==> src/rtl/pclk_freq_monitor.sv <==
// Frequency qualifier for PCLK, measured from Ref_Clk by counting synchronised Mon_Toggle edges
// over a fixed window and requiring consecutive good windows before Locked asserts.
module pclk_freq_monitor #(
    parameter int unsigned WINDOW     = 1024,
    parameter int unsigned TOG_DIV    = 64,
    parameter int unsigned TOL        = 2,
    parameter int unsigned LOCK_CNT   = 4,
    parameter int unsigned UNLOCK_CNT = 2
) (
    input  logic       Ref_Clk,
    input  logic       Rst_n,
    input  logic       Enable,
    input  logic [5:0] DataBusWidth,
    input  logic       Mon_Toggle,
    output logic       Locked,
    output logic       Window_Done,
    output logic [7:0] Count_Value,
    output logic       Freq_Err
);

    localparam int unsigned WinW = (WINDOW > 1) ? $clog2(WINDOW) : 1;
    // Expected edges per window: 5 GHz / ratio * WINDOW * 10 ns / TOG_DIV, ratio 10/20/40
    localparam int unsigned Exp8  = (50 * WINDOW) / (10 * TOG_DIV);
    localparam int unsigned Exp16 = (50 * WINDOW) / (20 * TOG_DIV);
    localparam int unsigned Exp32 = (50 * WINDOW) / (40 * TOG_DIV);

    typedef enum logic [1:0] {StIdle, StAcquire, StLocked, StHold} state_e;

    state_e          state_q;
    logic            sync1_q, sync2_q, sync3_q;
    logic            tog_edge;
    logic [WinW-1:0] win_cnt_q;
    logic [7:0]      edge_cnt_q;
    logic [7:0]      good_cnt_q;
    logic [7:0]      bad_cnt_q;
    logic [5:0]      dbw_q;
    logic            win_end;
    logic            dbw_change;
    logic [7:0]      exp_cnt;
    logic [7:0]      cnt_sat;
    logic [7:0]      cnt_diff;
    logic            win_bad;

    assign tog_edge   = sync2_q ^ sync3_q;
    assign win_end    = (win_cnt_q == WinW'(WINDOW - 1));
    // The registered copy tracks freely in IDLE, so only a change while measuring restarts lock
    assign dbw_change = (state_q != StIdle) && (DataBusWidth != dbw_q);
    assign cnt_sat    = (edge_cnt_q == 8'hFF) ? 8'hFF : edge_cnt_q + {7'd0, tog_edge};
    assign cnt_diff   = (cnt_sat >= exp_cnt) ? cnt_sat - exp_cnt : exp_cnt - cnt_sat;
    assign win_bad    = (cnt_diff > 8'(TOL));

    always_comb begin
        exp_cnt = 8'(Exp8);
        case (dbw_q)
            6'd16:   exp_cnt = 8'(Exp16);
            6'd32:   exp_cnt = 8'(Exp32);
            default: exp_cnt = 8'(Exp8);
        endcase
    end

    always_ff @(posedge Ref_Clk or negedge Rst_n) begin
        if (!Rst_n) begin
            sync1_q <= 1'b0;
            sync2_q <= 1'b0;
            sync3_q <= 1'b0;
        end else begin
            sync1_q <= Mon_Toggle;
            sync2_q <= sync1_q;
            sync3_q <= sync2_q;
        end
    end

    always_ff @(posedge Ref_Clk or negedge Rst_n) begin
        if (!Rst_n) begin
            state_q     <= StIdle;
            win_cnt_q   <= '0;
            edge_cnt_q  <= '0;
            good_cnt_q  <= '0;
            bad_cnt_q   <= '0;
            dbw_q       <= '0;
            Locked      <= 1'b0;
            Window_Done <= 1'b0;
            Count_Value <= '0;
            Freq_Err    <= 1'b0;
        end else begin
            dbw_q       <= DataBusWidth;
            Window_Done <= 1'b0;
            if (!Enable) begin
                state_q    <= StIdle;
                win_cnt_q  <= '0;
                edge_cnt_q <= '0;
                good_cnt_q <= '0;
                bad_cnt_q  <= '0;
                Locked     <= 1'b0;
            end else if (dbw_change) begin
                state_q    <= StAcquire;
                win_cnt_q  <= '0;
                edge_cnt_q <= '0;
                good_cnt_q <= '0;
                bad_cnt_q  <= '0;
                Locked     <= 1'b0;
            end else begin
                win_cnt_q <= win_end ? '0 : win_cnt_q + 1'b1;
                if (win_end) begin
                    edge_cnt_q  <= '0;
                    Window_Done <= 1'b1;
                    Count_Value <= cnt_sat;
                    Freq_Err    <= win_bad;
                    case (state_q)
                        StIdle: begin
                            // First window is partial; it is published but never scored
                            state_q    <= StAcquire;
                            good_cnt_q <= '0;
                            bad_cnt_q  <= '0;
                        end
                        StAcquire: begin
                            if (win_bad) begin
                                good_cnt_q <= '0;
                            end else if (good_cnt_q + 8'd1 == 8'(LOCK_CNT)) begin
                                state_q    <= StLocked;
                                good_cnt_q <= '0;
                                bad_cnt_q  <= '0;
                                Locked     <= 1'b1;
                            end else begin
                                good_cnt_q <= good_cnt_q + 8'd1;
                            end
                        end
                        StLocked: begin
                            if (win_bad) begin
                                state_q   <= StHold;
                                bad_cnt_q <= 8'd1;
                            end
                        end
                        StHold: begin
                            if (!win_bad) begin
                                state_q   <= StLocked;
                                bad_cnt_q <= '0;
                            end else if (bad_cnt_q + 8'd1 == 8'(UNLOCK_CNT)) begin
                                state_q    <= StAcquire;
                                good_cnt_q <= '0;
                                bad_cnt_q  <= '0;
                                Locked     <= 1'b0;
                            end else begin
                                bad_cnt_q <= bad_cnt_q + 8'd1;
                            end
                        end
                        default: state_q <= StIdle;
                    endcase
                end else if (tog_edge && (edge_cnt_q != 8'hFF)) begin
                    edge_cnt_q <= edge_cnt_q + 8'd1;
                end
            end
        end
    end

endmodule

==> config.mk <==
export PLATFORM = ihp-sg13g2
export DESIGN_NAME = pclk_freq_monitor
export DESIGN_NICKNAME = d
export VERILOG_FILES = /design/src/rtl/pclk_freq_monitor.sv
export SDC_FILE = /design/constraint.sdc
export NUM_CORES = 1
export LEC_CHECK = 0
export BUFFER_PORTS_ARGS = -buffer_cell sg13g2_buf_2
export CORE_MARGIN = 18
export CORE_UTILIZATION = 39
export DETAILED_ROUTE_END_ITERATION = 7
export GPL_TIMING_DRIVEN = 0
export PLACE_DENSITY = 0.62
export SYNTH_ARGS = -nofsm -noshare
export SYNTH_HDL_FRONTEND = slang
export SYNTH_SLANG_ARGS = --single-unit
==> constraint.sdc <==
create_clock -name Ref_Clk -period 2.7 [get_ports Ref_Clk]
set_input_delay 0.27 -clock Ref_Clk [delete_from_list [all_inputs] [get_ports Ref_Clk]]
set_output_delay 0.27 -clock Ref_Clk [all_outputs]
set_load 0.05 [all_outputs]
# ---- After elaboration in Yosys (flattened, before gate mapping)
# Index checks and enable logic that the tools add are counted.
dict set report op_classes {
  eq_ne 21
  addsub 7
  n_mux 47
  order_cmp 2
  n_reduce_logical 9
  n_bitwise 2
}
# op n
set ops {}
lappend ops {{$mux W8} 21}
lappend ops {{$pmux W8 S4} 1}
lappend ops {{$mux W10} 3}
lappend ops {{$add A8 B1 Y8 const B} 3}
lappend ops {{$pmux W8 S3} 1}
lappend ops {{$ne A4 B4 Y1 const B} 5}
lappend ops {{$mux W2} 8}
lappend ops {{$sub A8 B8 Y8} 2}
lappend ops {{$pmux W7 S2} 1}
lappend ops {{$add A10 B1 Y10 const B} 1}
lappend ops {{$eq A10 B10 Y1 const B} 1}
lappend ops {{$mux W1} 10}
lappend ops {{$add A8 B1 Y8} 1}
lappend ops {{$eq A8 B2 Y1 const B} 1}
lappend ops {{$eq A8 B3 Y1 const B} 1}
lappend ops {{$eq A8 B8 Y1 const B} 1}
lappend ops {{$ge A8 B8 Y1} 1}
lappend ops {{$gt A8 B2 Y1 const B} 1}
lappend ops {{$ne A4 B1 Y1 const B} 2}
lappend ops {{$ne A8 B8 Y1 const B} 1}
lappend ops {{$pmux W2 S4} 1}
lappend ops {{$reduce_and A4 Y1} 2}
lappend ops {{$eq A6 B5 Y1 const B} 1}
lappend ops {{$eq A6 B6 Y1 const B} 1}
lappend ops {{15 further kinds} 17}
dict set report totals {
  out_inout_bits 11
  reg_bits 56
  elab_cells 101
  inputBits 10
}

# ---- Longest topological paths before layout
# Gate-level depths: netlist of the first run.
dict set report logic_depth {
  ltp_word 11
  mapped_depth 17
  depth_no_buf 11
}

# ---- Worst setup path after synthesis of the first run
# OpenSTA, ideal clock, no wires.
dict set report synth_path {
  kind {reg-to-reg}
  from {register edge_cnt_q[3]}
  to {register bad_cnt_q[1]}
  stages_incl_launch_ff 16
  setup_time_ns 0.119
  period_less_slack_ns 2.271
  arrival_time_ns 2.152
  t_required_ns 2.581
  n_path_buf 5
  path_slack_ns 0.429
  path_cell_list {dfrbpq_1 -> buf_8 -> nand4_1 -> nor3_2 -> mux2_1 -> buf_2 -> a221oi_1 -> or3_1 -> nand3_1 -> a221oi_1 -> buf_4 -> a21o_2 -> buf_8 -> buf_8 -> nand3_1 -> a21o_1}
}
dict set report synth_via {
  elab_chain_cells 10
  elab_cells_between_ends 16
  cone_classes {add/sub: 3; order compare: 2; eq/ne: 3; mux: 7; reduce/logical: 1}
}
# item line_no
set synth_lines {}
lappend synth_lines {{from (decl)} 33} ;# logic [7:0] edge_cnt_q;
lappend synth_lines {{from (signal assigned)} 150} ;# edge_cnt_q <= edge_cnt_q + 8'd1;
lappend synth_lines {{$add A8 B1 Y8 / $eq A8 B8 Y1 (equally long branches)} 48} ;# assign cnt_sat = (edge_cnt_q == 8'hFF) ? 8'hFF : edge_cnt_q + {7'd0, tog_edge};
lappend synth_lines {{$mux W8 *} 48}
lappend synth_lines {{$sub A8 B8 Y8 / $ge A8 B8 Y1 (equally long branches)} 49} ;# assign cnt_diff = (cnt_sat >= exp_cnt) ? cnt_sat - exp_cnt : exp_cnt - cnt_sat;
lappend synth_lines {{$mux W8 *} 49}
lappend synth_lines {{$gt A8 B2 Y1 *} 50} ;# assign win_bad = (cnt_diff > 8'(TOL));
lappend synth_lines {{$mux W8} 135} ;# if (!win_bad) begin
lappend synth_lines {{$pmux W8 S4} 109} ;# case (state_q)
lappend synth_lines {{$mux W8} 104} ;# if (win_end) begin
lappend synth_lines {{$mux W8} 95} ;# end else if (dbw_change) begin
lappend synth_lines {{$mux W8} 88} ;# if (!Enable) begin
lappend synth_lines {{to (signal assigned)} 144} ;# bad_cnt_q <= bad_cnt_q + 8'd1;
lappend synth_lines {{to (decl)} 35} ;# logic [7:0] bad_cnt_q;
# Every way passes the cells marked *; elsewhere a longest branch is shown, timed or not. The select of a mux whose other input is x is not followed.
# A chain may end at the register's enable or synchronous reset.

# ---- Final worst setup path of the first run
dict set report layout_path {
  from {register edge_cnt_q[0]}
  to {register state_q[1]}
}
dict set report layout_via {
  elab_chain_cells 10
  elab_cells_between_ends 17
  cone_classes {add/sub: 3; order compare: 2; eq/ne: 4; mux: 7; reduce/logical: 1}
}
# item line_no
set layout_lines {}
lappend layout_lines {{$add A8 B1 Y8 / $eq A8 B8 Y1 (equally long branches)} 48}
lappend layout_lines {{$mux W8 *} 48}
lappend layout_lines {{$sub A8 B8 Y8 / $ge A8 B8 Y1 (equally long branches)} 49}
lappend layout_lines {{$mux W8 *} 49}
lappend layout_lines {{$gt A8 B2 Y1 *} 50}
lappend layout_lines {{$mux W2} 135}
lappend layout_lines {{$pmux W2 S4} 109}
lappend layout_lines {{$mux W2} 104}
lappend layout_lines {{$mux W2} 95}
lappend layout_lines {{$mux W2} 88}
lappend layout_lines {{to (signal assigned)} 89} ;# state_q <= StIdle;
lappend layout_lines {{to (signal assigned)} 96} ;# state_q <= StAcquire;
lappend layout_lines {{to (signal assigned)} 112} ;# state_q <= StAcquire;
lappend layout_lines {{to (decl)} 29} ;# state_e state_q;
# Marks and branches as above.

==> results.toml, run 1 <==
[critical_path]
max_stage_delay_ns = 0.27
crit_type = "reg2reg"
crit_chain = "buf_4 -> buf_8 -> and4_1 -> nand2_2 -> a221oi_1 -> a21o_2 -> a221oi_1 -> or3_1 -> buf_1 -> a21o_1 -> a221oi_1 -> buf_4 -> buf_8 -> a21o_2 -> buf_8 -> buf_8 -> buf_8 -> nand3_1 -> a22oi_1"
crit_fanout = 8
cp_common_cell = "buf_8"
reg2reg_depth = 19
end_kind = "flop"
worstPathArrival_ns = 2.73
cp.required_ns = 2.81
cp-start-kind = "flop"
cp.depth = 19
r2r_start = "edge_cnt_q[0]$_DFFE_PN0P_"
path_buf_inv = 8
cp_top_family = "compound AO/OA/AOI/OAI gates"
cp_slowest_cell = "a221oi_1"
startpoint = "edge_cnt_q[0]$_DFFE_PN0P_"

[yosys]
dominantRegCellSynth = "dfrbpq_1"
yosys_warnings = 1
syn_nets = 438
synth_top_area_frac = 0.427
yosysSeqAreaShare = 0.427
ys_types = 36
synthTopCellsByCount = "dfrbpq_1, nor2_1, a21oi_1, nand2_1, o21ai_1"
yosysMostFrequentCell = "dfrbpq_1"
ys_top_cells_by_area = "dfrbpq_1, a21oi_1, o21ai_1"
postSynthCellCount = 428
yosysTopAreaCell = "dfrbpq_1"
postSynthAreaPerCell_um2 = 15.0
yosys_register_bits = 56
synth_area_um2 = 6430

[sta]
max_freq_mhz = 381
relSlewSlack = 0.855
skew_ns = 0.00709
hold_violations = 0
period_minus_slack_ns = 2.63
setup_viol = 0
worst_pin_slew_ns = 0.363
drv_fanout = 0
finalCritPeriodShare = 0.972
finalMaxSlewViolations = 0
layout_setup_ws_ns = 0.0743

[hold_path]
worstHoldPathCells = 1
min_from = "Mon_Toggle"
hp-class = "in2reg"

[cts]
cts.clk_slew.worst_paths_ns = 0.05
cts_buffer_depth = 2
cts_buffers = 9
root_buffer = "buf_4"
ctsHtreeMaxLevel = 3
cts_sinks = 56
cts_tree = "done"
insertion_delay_ns = 0.23

[final_layout]
antenna-diode-count = 0
finalNetCount = 524
syn2layout_area_growth_pct = 14.8
stdcell_count = 512
fillCellCount = 976
drive_gt1_frac = 0.154

[die]
die_h_um = 164
nWellTaps = 0
fp-row-count = 33
io_pins = 21
start_util = 0.402
dieArea_um2 = 27000
die_w_um = 164
core_area_um2 = 16000

[placement]
dp_hpwl_um = 9330
dp.cells = 473
io_buffers = 20
gp_congestion = 0.459
pre_cts_ws_ns = -0.363

[route]
dr.pass1.iters = 4
routedLengthmetal2_um = 6700
wl_metal4_um = 560
routed_via_density = 6.53
metal3_length_um = 5150
wl_per_cell_um = 24.3
vias = 3343
drtIter0Drc = 194
routed_wl_um = 12400
ant_nets = 0
drc = 0

[power]
p_per_area_nw_per_um2 = 222
p_leak_nw = 570
ir_worst_vdd_mv = 3.15

[flow_run]
cap_violations = 0

[global_route]
grt_pass1_vias = 3276
grt_pass1_wl_um = 20200
grt_use_total = 0.0636
grt_max_degree = 9
grt-ovfl-total = 0
grt_antenna_before_repair = 0

[outcome]
status = "completed"
[sequential cells by signal, summed over array words and instances, names as in the netlist]
signal and cells:
state_q 2, bad_cnt_q 8, Freq_Err 1, sync1_q 1
sync2_q 1, dbw_q 6, Window_Done 1, win_cnt_q 10
edge_cnt_q 8, Locked 1, good_cnt_q 8, sync3_q 1
Count_Value 8
[layer usage]
layer   track usage  share of wire  up-vias
Metal5            0              0        -
Metal4      0.00102          0.045        0
Metal3       0.0973           0.42       97
Metal2        0.164           0.54     1527
Metal1            -              -     1719
[final timing paths]
path                       slack (ns)                         to
max                              0.07     state_q[1]$_DFFE_PN0P_
min                              0.12          sync1_q$_DFF_PN0_
max reg2reg                      0.07     state_q[1]$_DFFE_PN0P_
min reg2reg                      0.20          sync2_q$_DFF_PN0_
max in group asynchronous        1.54  edge_cnt_q[2]$_DFFE_PN0P_
min in group asynchronous        0.33   bad_cnt_q[4]$_DFFE_PN0P_
[layout by cell type (no fill, tap or decap), types with 4 or more instances in the layout]
| cell | n |
|---|---|
| a21o_1 | 15 |
| xor2_1 | 8 |
| nand4_1 | 11 |
| and3_1 | 8 |
| a21oi_2 | 5 |
| or4_1 | 4 |
| or2_1 | 6 |
| dfrbpq_2 | 5 |
| and2_1 | 11 |
| nand3_1 | 24 |
| buf_1 | 55 |
| buf_4 | 17 |
| nand2b_1 | 9 |
| a221oi_1 | 7 |
| a22oi_1 | 4 |
| nor3_1 | 12 |
| buf_2 | 26 |
| nand3b_1 | 12 |
| a21oi_1 | 32 |
| nand2_1 | 33 |
| o21ai_1 | 34 |
| mux2_1 | 4 |
| nor4_1 | 6 |
| dfrbpq_1 | 51 |
| buf_8 | 13 |
| nor2_1 | 39 |
| xnor2_1 | 14 |
| inv_1 | 21 |
| or3_1 | 7 |
[worst register-to-register path, stage by stage, from the launching register on]
cell and delay [ns]:
dfrbpq_2 0.20, buf_4 0.10, buf_8 0.08, and4_1 0.18
nand2_2 0.09, a221oi_1 0.27, a21o_2 0.19, a221oi_1 0.13
or3_1 0.19, buf_1 0.07, a21o_1 0.12, a221oi_1 0.17
buf_4 0.14, buf_8 0.08, a21o_2 0.11, buf_8 0.07
buf_8 0.07, buf_8 0.07, nand3_1 0.08, a22oi_1 0.10
[cell families (layout without fill, tap and decap cells)]
| logic type | count (synthesis) | count (layout) | synth area share |
|---|---|---|---|
| simple gates | 198 | 198 | 0.289 |
| compound gates | 99 | 99 | 0.159 |
| flops | 56 | 56 | 0.427 |
| buf+inv | 48 | 132 | 0.0624 |
| mux | 5 | 5 | 0.0141 |
| xor+xnor | 22 | 22 | 0.0497 |
[metrics by stage]
stage	util	area, um2	TNS (ns)	hold slack (ns)	power (W)
global placement	0.414	6610	0	0.187	0.00133
detailed placement	0.425	6790	-4.89	0.188	0.00134
CTS	0.444	7090	0	0.104	0.00164
floorplan	-	6430	0	0.184	0.00128
finish	0.462	7380	0	0.118	0.00164
global route	0.462	7380	-0.597	0.0874	0.00170
[area by class of cell]
type / instances / area [um2] / share of cell area
Multi-Input combinational cell: 324 / 3330 / 0.451
Sequential cell: 56 / 2750 / 0.373
Timing Repair Buffer: 78 / 773 / 0.105
Buffer: 24 / 285 / 0.0386
Clock buffer: 9 / 131 / 0.0177
Inverter: 21 / 114 / 0.0155
[report_power, final]
part	internal [W]	switching (W)
registers	0.00115	0.0000124
logic	0.0000720	0.000114
clock network	0.000123	0.000173
[timing repair]
item	in CTS	in global routing
setup buffers	14	19
setup endpoints to repair	20	19
resized for setup	20	31
hold buffers	0	0
pin swaps	7	23
No activity file was read; power rests on OpenSTA's default activity.
==> inputs of run 2 (changes only) <==
==> constraint.sdc (replaced) <==
create_clock -name Ref_Clk -period 3.1 [get_ports Ref_Clk]
set_input_delay 0.31 -clock Ref_Clk [delete_from_list [all_inputs] [get_ports Ref_Clk]]
set_output_delay 0.31 -clock Ref_Clk [all_outputs]
set_load 0.05 [all_outputs]
==> results.toml, run 2 (synthesis results as in run 1) <==
[outcome]
status = "completed"

[hold_path]
hp-class = "in2reg"
min_from = "Mon_Toggle"
min_to = "sync1_q$_DFF_PN0_"
worstHoldPathCells = 1

[cts]
cts_tree = "done"
cts_buffers = 9
insertion_delay_ns = 0.23
root_buffer = "buf_4"
ctsHtreeMaxLevel = 3
cts_sinks = 56
cts_buffer_depth = 2
cts.clk_slew.worst_paths_ns = 0.05

[final_layout]
antenna-diode-count = 0
finalNetCount = 501
layout_common_cells = "dfrbpq_1, nor2_1, buf_1, buf_2, nand2_1"
syn2layout_area_growth_pct = 8.97
drive_gt1_frac = 0.129
largest_reg_flops = 10
ff_latch_area_um2 = 2740
multi_input_area_um2 = 3300
regMostFlops = "win_cnt_q"
stdcell_count = 489
fillCellCount = 987
final_common_cell = "dfrbpq_1"
finish.utilization = 0.438

[global_route]
grt_pass1_vias = 3226
grt_antenna_before_repair = 0
grt_pass1_wl_um = 19700
grt_max_degree = 9
grt-ovfl-total = 0
grt_use_total = 0.0624

[placement]
dp_hpwl_um = 9330
dp.cells = 473
gp_congestion = 0.459
io_buffers = 20

[die]
start_util = 0.402
io_pins = 21
nWellTaps = 0
die_w_um = 164
core_area_um2 = 16000
die_h_um = 164
fp-row-count = 33
dieArea_um2 = 27000

[route]
dr.pass1.iters = 4
vias = 3176
drtIter0Drc = 162
drc = 0
routed_via_density = 6.49
wl_per_cell_um = 24.3
routed_wl_um = 11900
ant_nets = 0

[power]
p_leak_nw = 588
p_per_area_nw_per_um2 = 202
finalPower_w = 0.00141
ir_worst_vdd_mv = 2.52

[critical_path]
worstPathArrival_ns = 3.04
end_kind = "flop"
crit_type = "reg2reg"
reg2reg_depth = 18
crit_fanout = 8
crit_chain = "buf_4 -> buf_1 -> and4_1 -> nand2_1 -> a221oi_1 -> a21o_2 -> a221oi_1 -> o21ai_1 -> nand3_1 -> a221oi_1 -> buf_4 -> buf_2 -> a21o_2 -> buf_8 -> buf_8 -> buf_2 -> nand3_1 -> a21o_1"
r2r_end = "bad_cnt_q[1]$_DFFE_PN0P_"
cp-start-kind = "flop"
regToRegSetupSlack_ns = 0.19
cp.depth = 18
cp_slowest_cell = "a221oi_1"
path_buf_inv = 7
cp_common_cell = "a221oi_1"
cp_top_family = "compound AO/OA/AOI/OAI gates"
max_stage_delay_ns = 0.32
r2r_start = "edge_cnt_q[0]$_DFFE_PN0P_"
cp.required_ns = 3.23

[sta]
setup_viol = 0
relSlewSlack = 0.851
drv_fanout = 0
skew_ns = 0.00746
hold_violations = 0
worst_pin_slew_ns = 0.374
finalCritPeriodShare = 0.939
max_freq_mhz = 344
whs_ns = 0.158
period_minus_slack_ns = 2.91
finalMaxSlewViolations = 0

[flow_run]
cap_violations = 0
run 2: cell types whose count changed in the layout (fill, tap and decap cells not counted), moves of 4 or more:
cell,before,now
buf_2,26,36
buf_1,55,36
buf_8,13,3
buf_4,17,13
dfrbpq_2,5,0
dfrbpq_1,51,56
run 2: worst max path at each step:
stage | to | start
after floorplan | bad_cnt_q[1]$_DFFE_PN0P_ | edge_cnt_q[3]$_DFFE_PN0P_
after global placement | bad_cnt_q[1]$_DFFE_PN0P_ | edge_cnt_q[3]$_DFFE_PN0P_
after detailed placement | bad_cnt_q[1]$_DFFE_PN0P_ | edge_cnt_q[3]$_DFFE_PN0P_
after CTS | bad_cnt_q[1]$_DFFE_PN0P_ | edge_cnt_q[3]$_DFFE_PN0P_
after global routing | bad_cnt_q[1]$_DFFE_PN0P_ | edge_cnt_q[0]$_DFFE_PN0P_
final | bad_cnt_q[1]$_DFFE_PN0P_ | edge_cnt_q[0]$_DFFE_PN0P_
run 2: cell type report:
| class | instances | area share |
|---|---|---|
| sequential | 56 | 0.392 |
| multi-input combinational | 324 | 0.471 |
| inverter | 21 | 0.0163 |
| buffer | 27 | 0.0409 |
| timing repair buffer | 52 | 0.0614 |
| clock buffer | 9 | 0.0186 |
run 2: stage by stage:
step / TNS, ns / cell area (um2) / setup WS, ns
after detailed placement: 0 / 6790 / 0.0370
after global routing: -0.0607 / 7010 / -0.0197
final: 0 / 7010 / 0.190
after global placement: 0 / 6610 / 0.552
after floorplan: 0 / 6430 / 0.829
after CTS: 0 / 6920 / 0.00887
run 2: metal layers:
layer	GRT usage	routed length (um)	vias to the layer above	share of wire
Metal1	-	-	1668	-
Metal2	0.160	6450	1427	0.54
Metal3	0.0964	5040	79	0.42
Metal4	0	362	2	0.031
Metal5	0	12	-	0.0010
run 2: repair_timing:
action	4_1_cts	5_1_grt
resized for setup	0	10
hold buffers	0	0
endpoints found under the setup margin	2	18
pin swaps	1	5
setup buffers	0	7
run 2: power by group:
group / internal [W] / switching, W
Clock: 0.000107 / 0.000150
Sequential: 0.000998 / 0.0000108
Combinational: 0.0000508 / 0.0000954
==> inputs of run 3 (changes only) <==
--- a/config.mk
+++ b/config.mk
@@ -11,6 +11,7 @@
 export DETAILED_ROUTE_END_ITERATION = 7
 export GPL_TIMING_DRIVEN = 0
 export PLACE_DENSITY = 0.62
+export RECOVER_POWER = 50
 export SYNTH_ARGS = -nofsm -noshare
 export SYNTH_HDL_FRONTEND = slang
 export SYNTH_SLANG_ARGS = --single-unit
==> results.toml, run 3 (synthesis results as in run 1) <==
[global_route]
grt_max_degree = 9
grt_pass1_vias = 3226
grt_pass1_wl_um = 19700
grt_use_total = 0.0624
grt_antenna_before_repair = 0
grt-ovfl-total = 0

[die]
die_w_um = 164
fp-row-count = 33
nWellTaps = 0
io_pins = 21
dieArea_um2 = 27000
core_area_um2 = 16000
die_h_um = 164
start_util = 0.402

[sta]
max_freq_mhz = 341
finalCritPeriodShare = 0.946
period_minus_slack_ns = 2.93
drv_fanout = 0
setup_viol = 0
finalMaxSlewViolations = 0
skew_ns = 0.00757
hold_violations = 0
relSlewSlack = 0.850
worst_pin_slew_ns = 0.376

[final_layout]
drive_gt1_frac = 0.0941
ff_latch_area_um2 = 2740
stdcell_count = 489
antenna-diode-count = 0
largest_reg_flops = 10
multi_input_area_um2 = 3300
final_common_cell = "dfrbpq_1"
regMostFlops = "win_cnt_q"
post-route-cell-area_um2 = 6980
layout_common_cells = "dfrbpq_1, buf_1, nor2_1"
syn2layout_area_growth_pct = 8.49
fillCellCount = 993
finalNetCount = 501

[critical_path]
regToRegSetupSlack_ns = 0.17
cp-start-kind = "flop"
crit_fanout = 8
end_kind = "flop"
r2r_end = "bad_cnt_q[1]$_DFFE_PN0P_"
crit_type = "reg2reg"
cp.required_ns = 3.23
worstPathArrival_ns = 3.06
reg2reg_depth = 18
r2r_start = "edge_cnt_q[0]$_DFFE_PN0P_"

[hold_path]
min_from = "Mon_Toggle"
worstHoldPathCells = 1
min_to = "sync1_q$_DFF_PN0_"
hp-class = "in2reg"

[placement]
dpl-instance-area_um2 = 6790
dp.cells = 473
io_buffers = 20
gp_congestion = 0.459
dp_hpwl_um = 9330

[cts]
cts_buffers = 9
root_buffer = "buf_4"
insertion_delay_ns = 0.23
cts_sinks = 56
ctsHoldBuffers = 0
cts.clk_slew.worst_paths_ns = 0.05
ctsHtreeMaxLevel = 3
cts_tree = "done"
cts_buffer_depth = 2

[route]
dr.pass1.iters = 4
routed_wl_um = 11900
drtIter0Drc = 153
routed_via_density = 6.56
routedLengthmetal2_um = 6410
ant_nets = 0
metal3_length_um = 5060
drc = 0
vias = 3210
wl_metal4_um = 395
wl_per_cell_um = 24.3

[flow_run]
cap_violations = 0

[power]
swShare = 0.182
power_frac_seq = 0.714
p_int_w = 0.00115
p_sw_w = 0.000258
p_per_area_nw_per_um2 = 203
clkPwrFrac = 0.183
p_leak_nw = 588
combPwrFrac = 0.103
ir_worst_vdd_mv = 2.76

[outcome]
status = "completed"
==> run 3: cell types whose count changed in the layout (fill, tap and decap cells not counted) <==
cell	previous run	this run
buf_1	36	53
buf_2	36	19
==> run 3: area by class of cell <==
cell class / instances / area share
plain buffers: 27 / 0.0411
clock buffers: 9 / 0.0187
inverters: 21 / 0.0164
multi-input cells: 324 / 0.473
flip-flops and latches: 56 / 0.393
repair buffers: 52 / 0.0572
==> run 3: worst max-delay path by stage <==
stage                               from                        to  slack [ns]  cells past startpoint
6_report       edge_cnt_q[0]$_DFFE_PN0P_  bad_cnt_q[1]$_DFFE_PN0P_        0.17                     18
2_1_floorplan  edge_cnt_q[3]$_DFFE_PN0P_  bad_cnt_q[1]$_DFFE_PN0P_        0.83                     15
4_1_cts        edge_cnt_q[3]$_DFFE_PN0P_  bad_cnt_q[1]$_DFFE_PN0P_       0.009                     18
3_3_place_gp   edge_cnt_q[3]$_DFFE_PN0P_  bad_cnt_q[1]$_DFFE_PN0P_        0.55                     15
3_5_place_dp   edge_cnt_q[3]$_DFFE_PN0P_  bad_cnt_q[1]$_DFFE_PN0P_        0.04                     18
5_1_grt        edge_cnt_q[0]$_DFFE_PN0P_  bad_cnt_q[1]$_DFFE_PN0P_       -0.02                     18
==> run 3: power by group through the flow <==
stage / logic [W] / clock network [W] / registers, W
2_1_floorplan: 0.0000946 / 0 / 0.00102
3_3_place_gp: 0.000135 / 0 / 0.00102
3_5_place_dp: 0.000146 / 0 / 0.00102
4_1_cts: 0.000146 / 0.000268 / 0.00101
5_1_grt: 0.000163 / 0.000292 / 0.00101
6_report: 0.000146 / 0.000259 / 0.00101
==> run 3: per-stage QoR <==
stage	setup TNS [ns]	worst slack (ns)	hold slack (ns)	util	power [W]
floorplan	0	0.829	0.184	-	0.00112
global placement	0	0.552	0.187	0.414	0.00116
detailed placement	0	0.0370	0.188	0.425	0.00117
global route	-0.0607	-0.0197	0.125	0.436	0.00146
CTS	0	0.00887	0.144	0.433	0.00142
finish	0	0.168	0.156	0.436	0.00141
==> run 3: worst max-delay path, cell delays in order, from the launching register on <==
cell	delay, ns
dfrbpq_1	0.21
buf_4	0.10
buf_1	0.16
and4_1	0.20
nand2_1	0.14
a221oi_1	0.33
a21o_2	0.21
a221oi_1	0.14
o21ai_1	0.15
nand3_1	0.13
a221oi_1	0.19
buf_4	0.14
buf_2	0.12
a21o_2	0.13
buf_8	0.07
buf_8	0.07
buf_2	0.11
nand3_1	0.09
a21o_1	0.13
==> run 3: timing repair <==
action	CTS	global route
gates cloned	0	0
setup buffers	0	7
endpoints found under the setup margin	2	18
resized for setup	0	10
pin swaps	1	5
==> run 3: routing by layer <==
layer / global-route usage / vias to the layer above / share of wire
Metal1: - / 1667 / -
Metal2: 0.160 / 1459 / 0.54
Metal3: 0.0964 / 81 / 0.43
Metal4: 0 / 3 / 0.033
Metal5: 0 / - / 0.0011
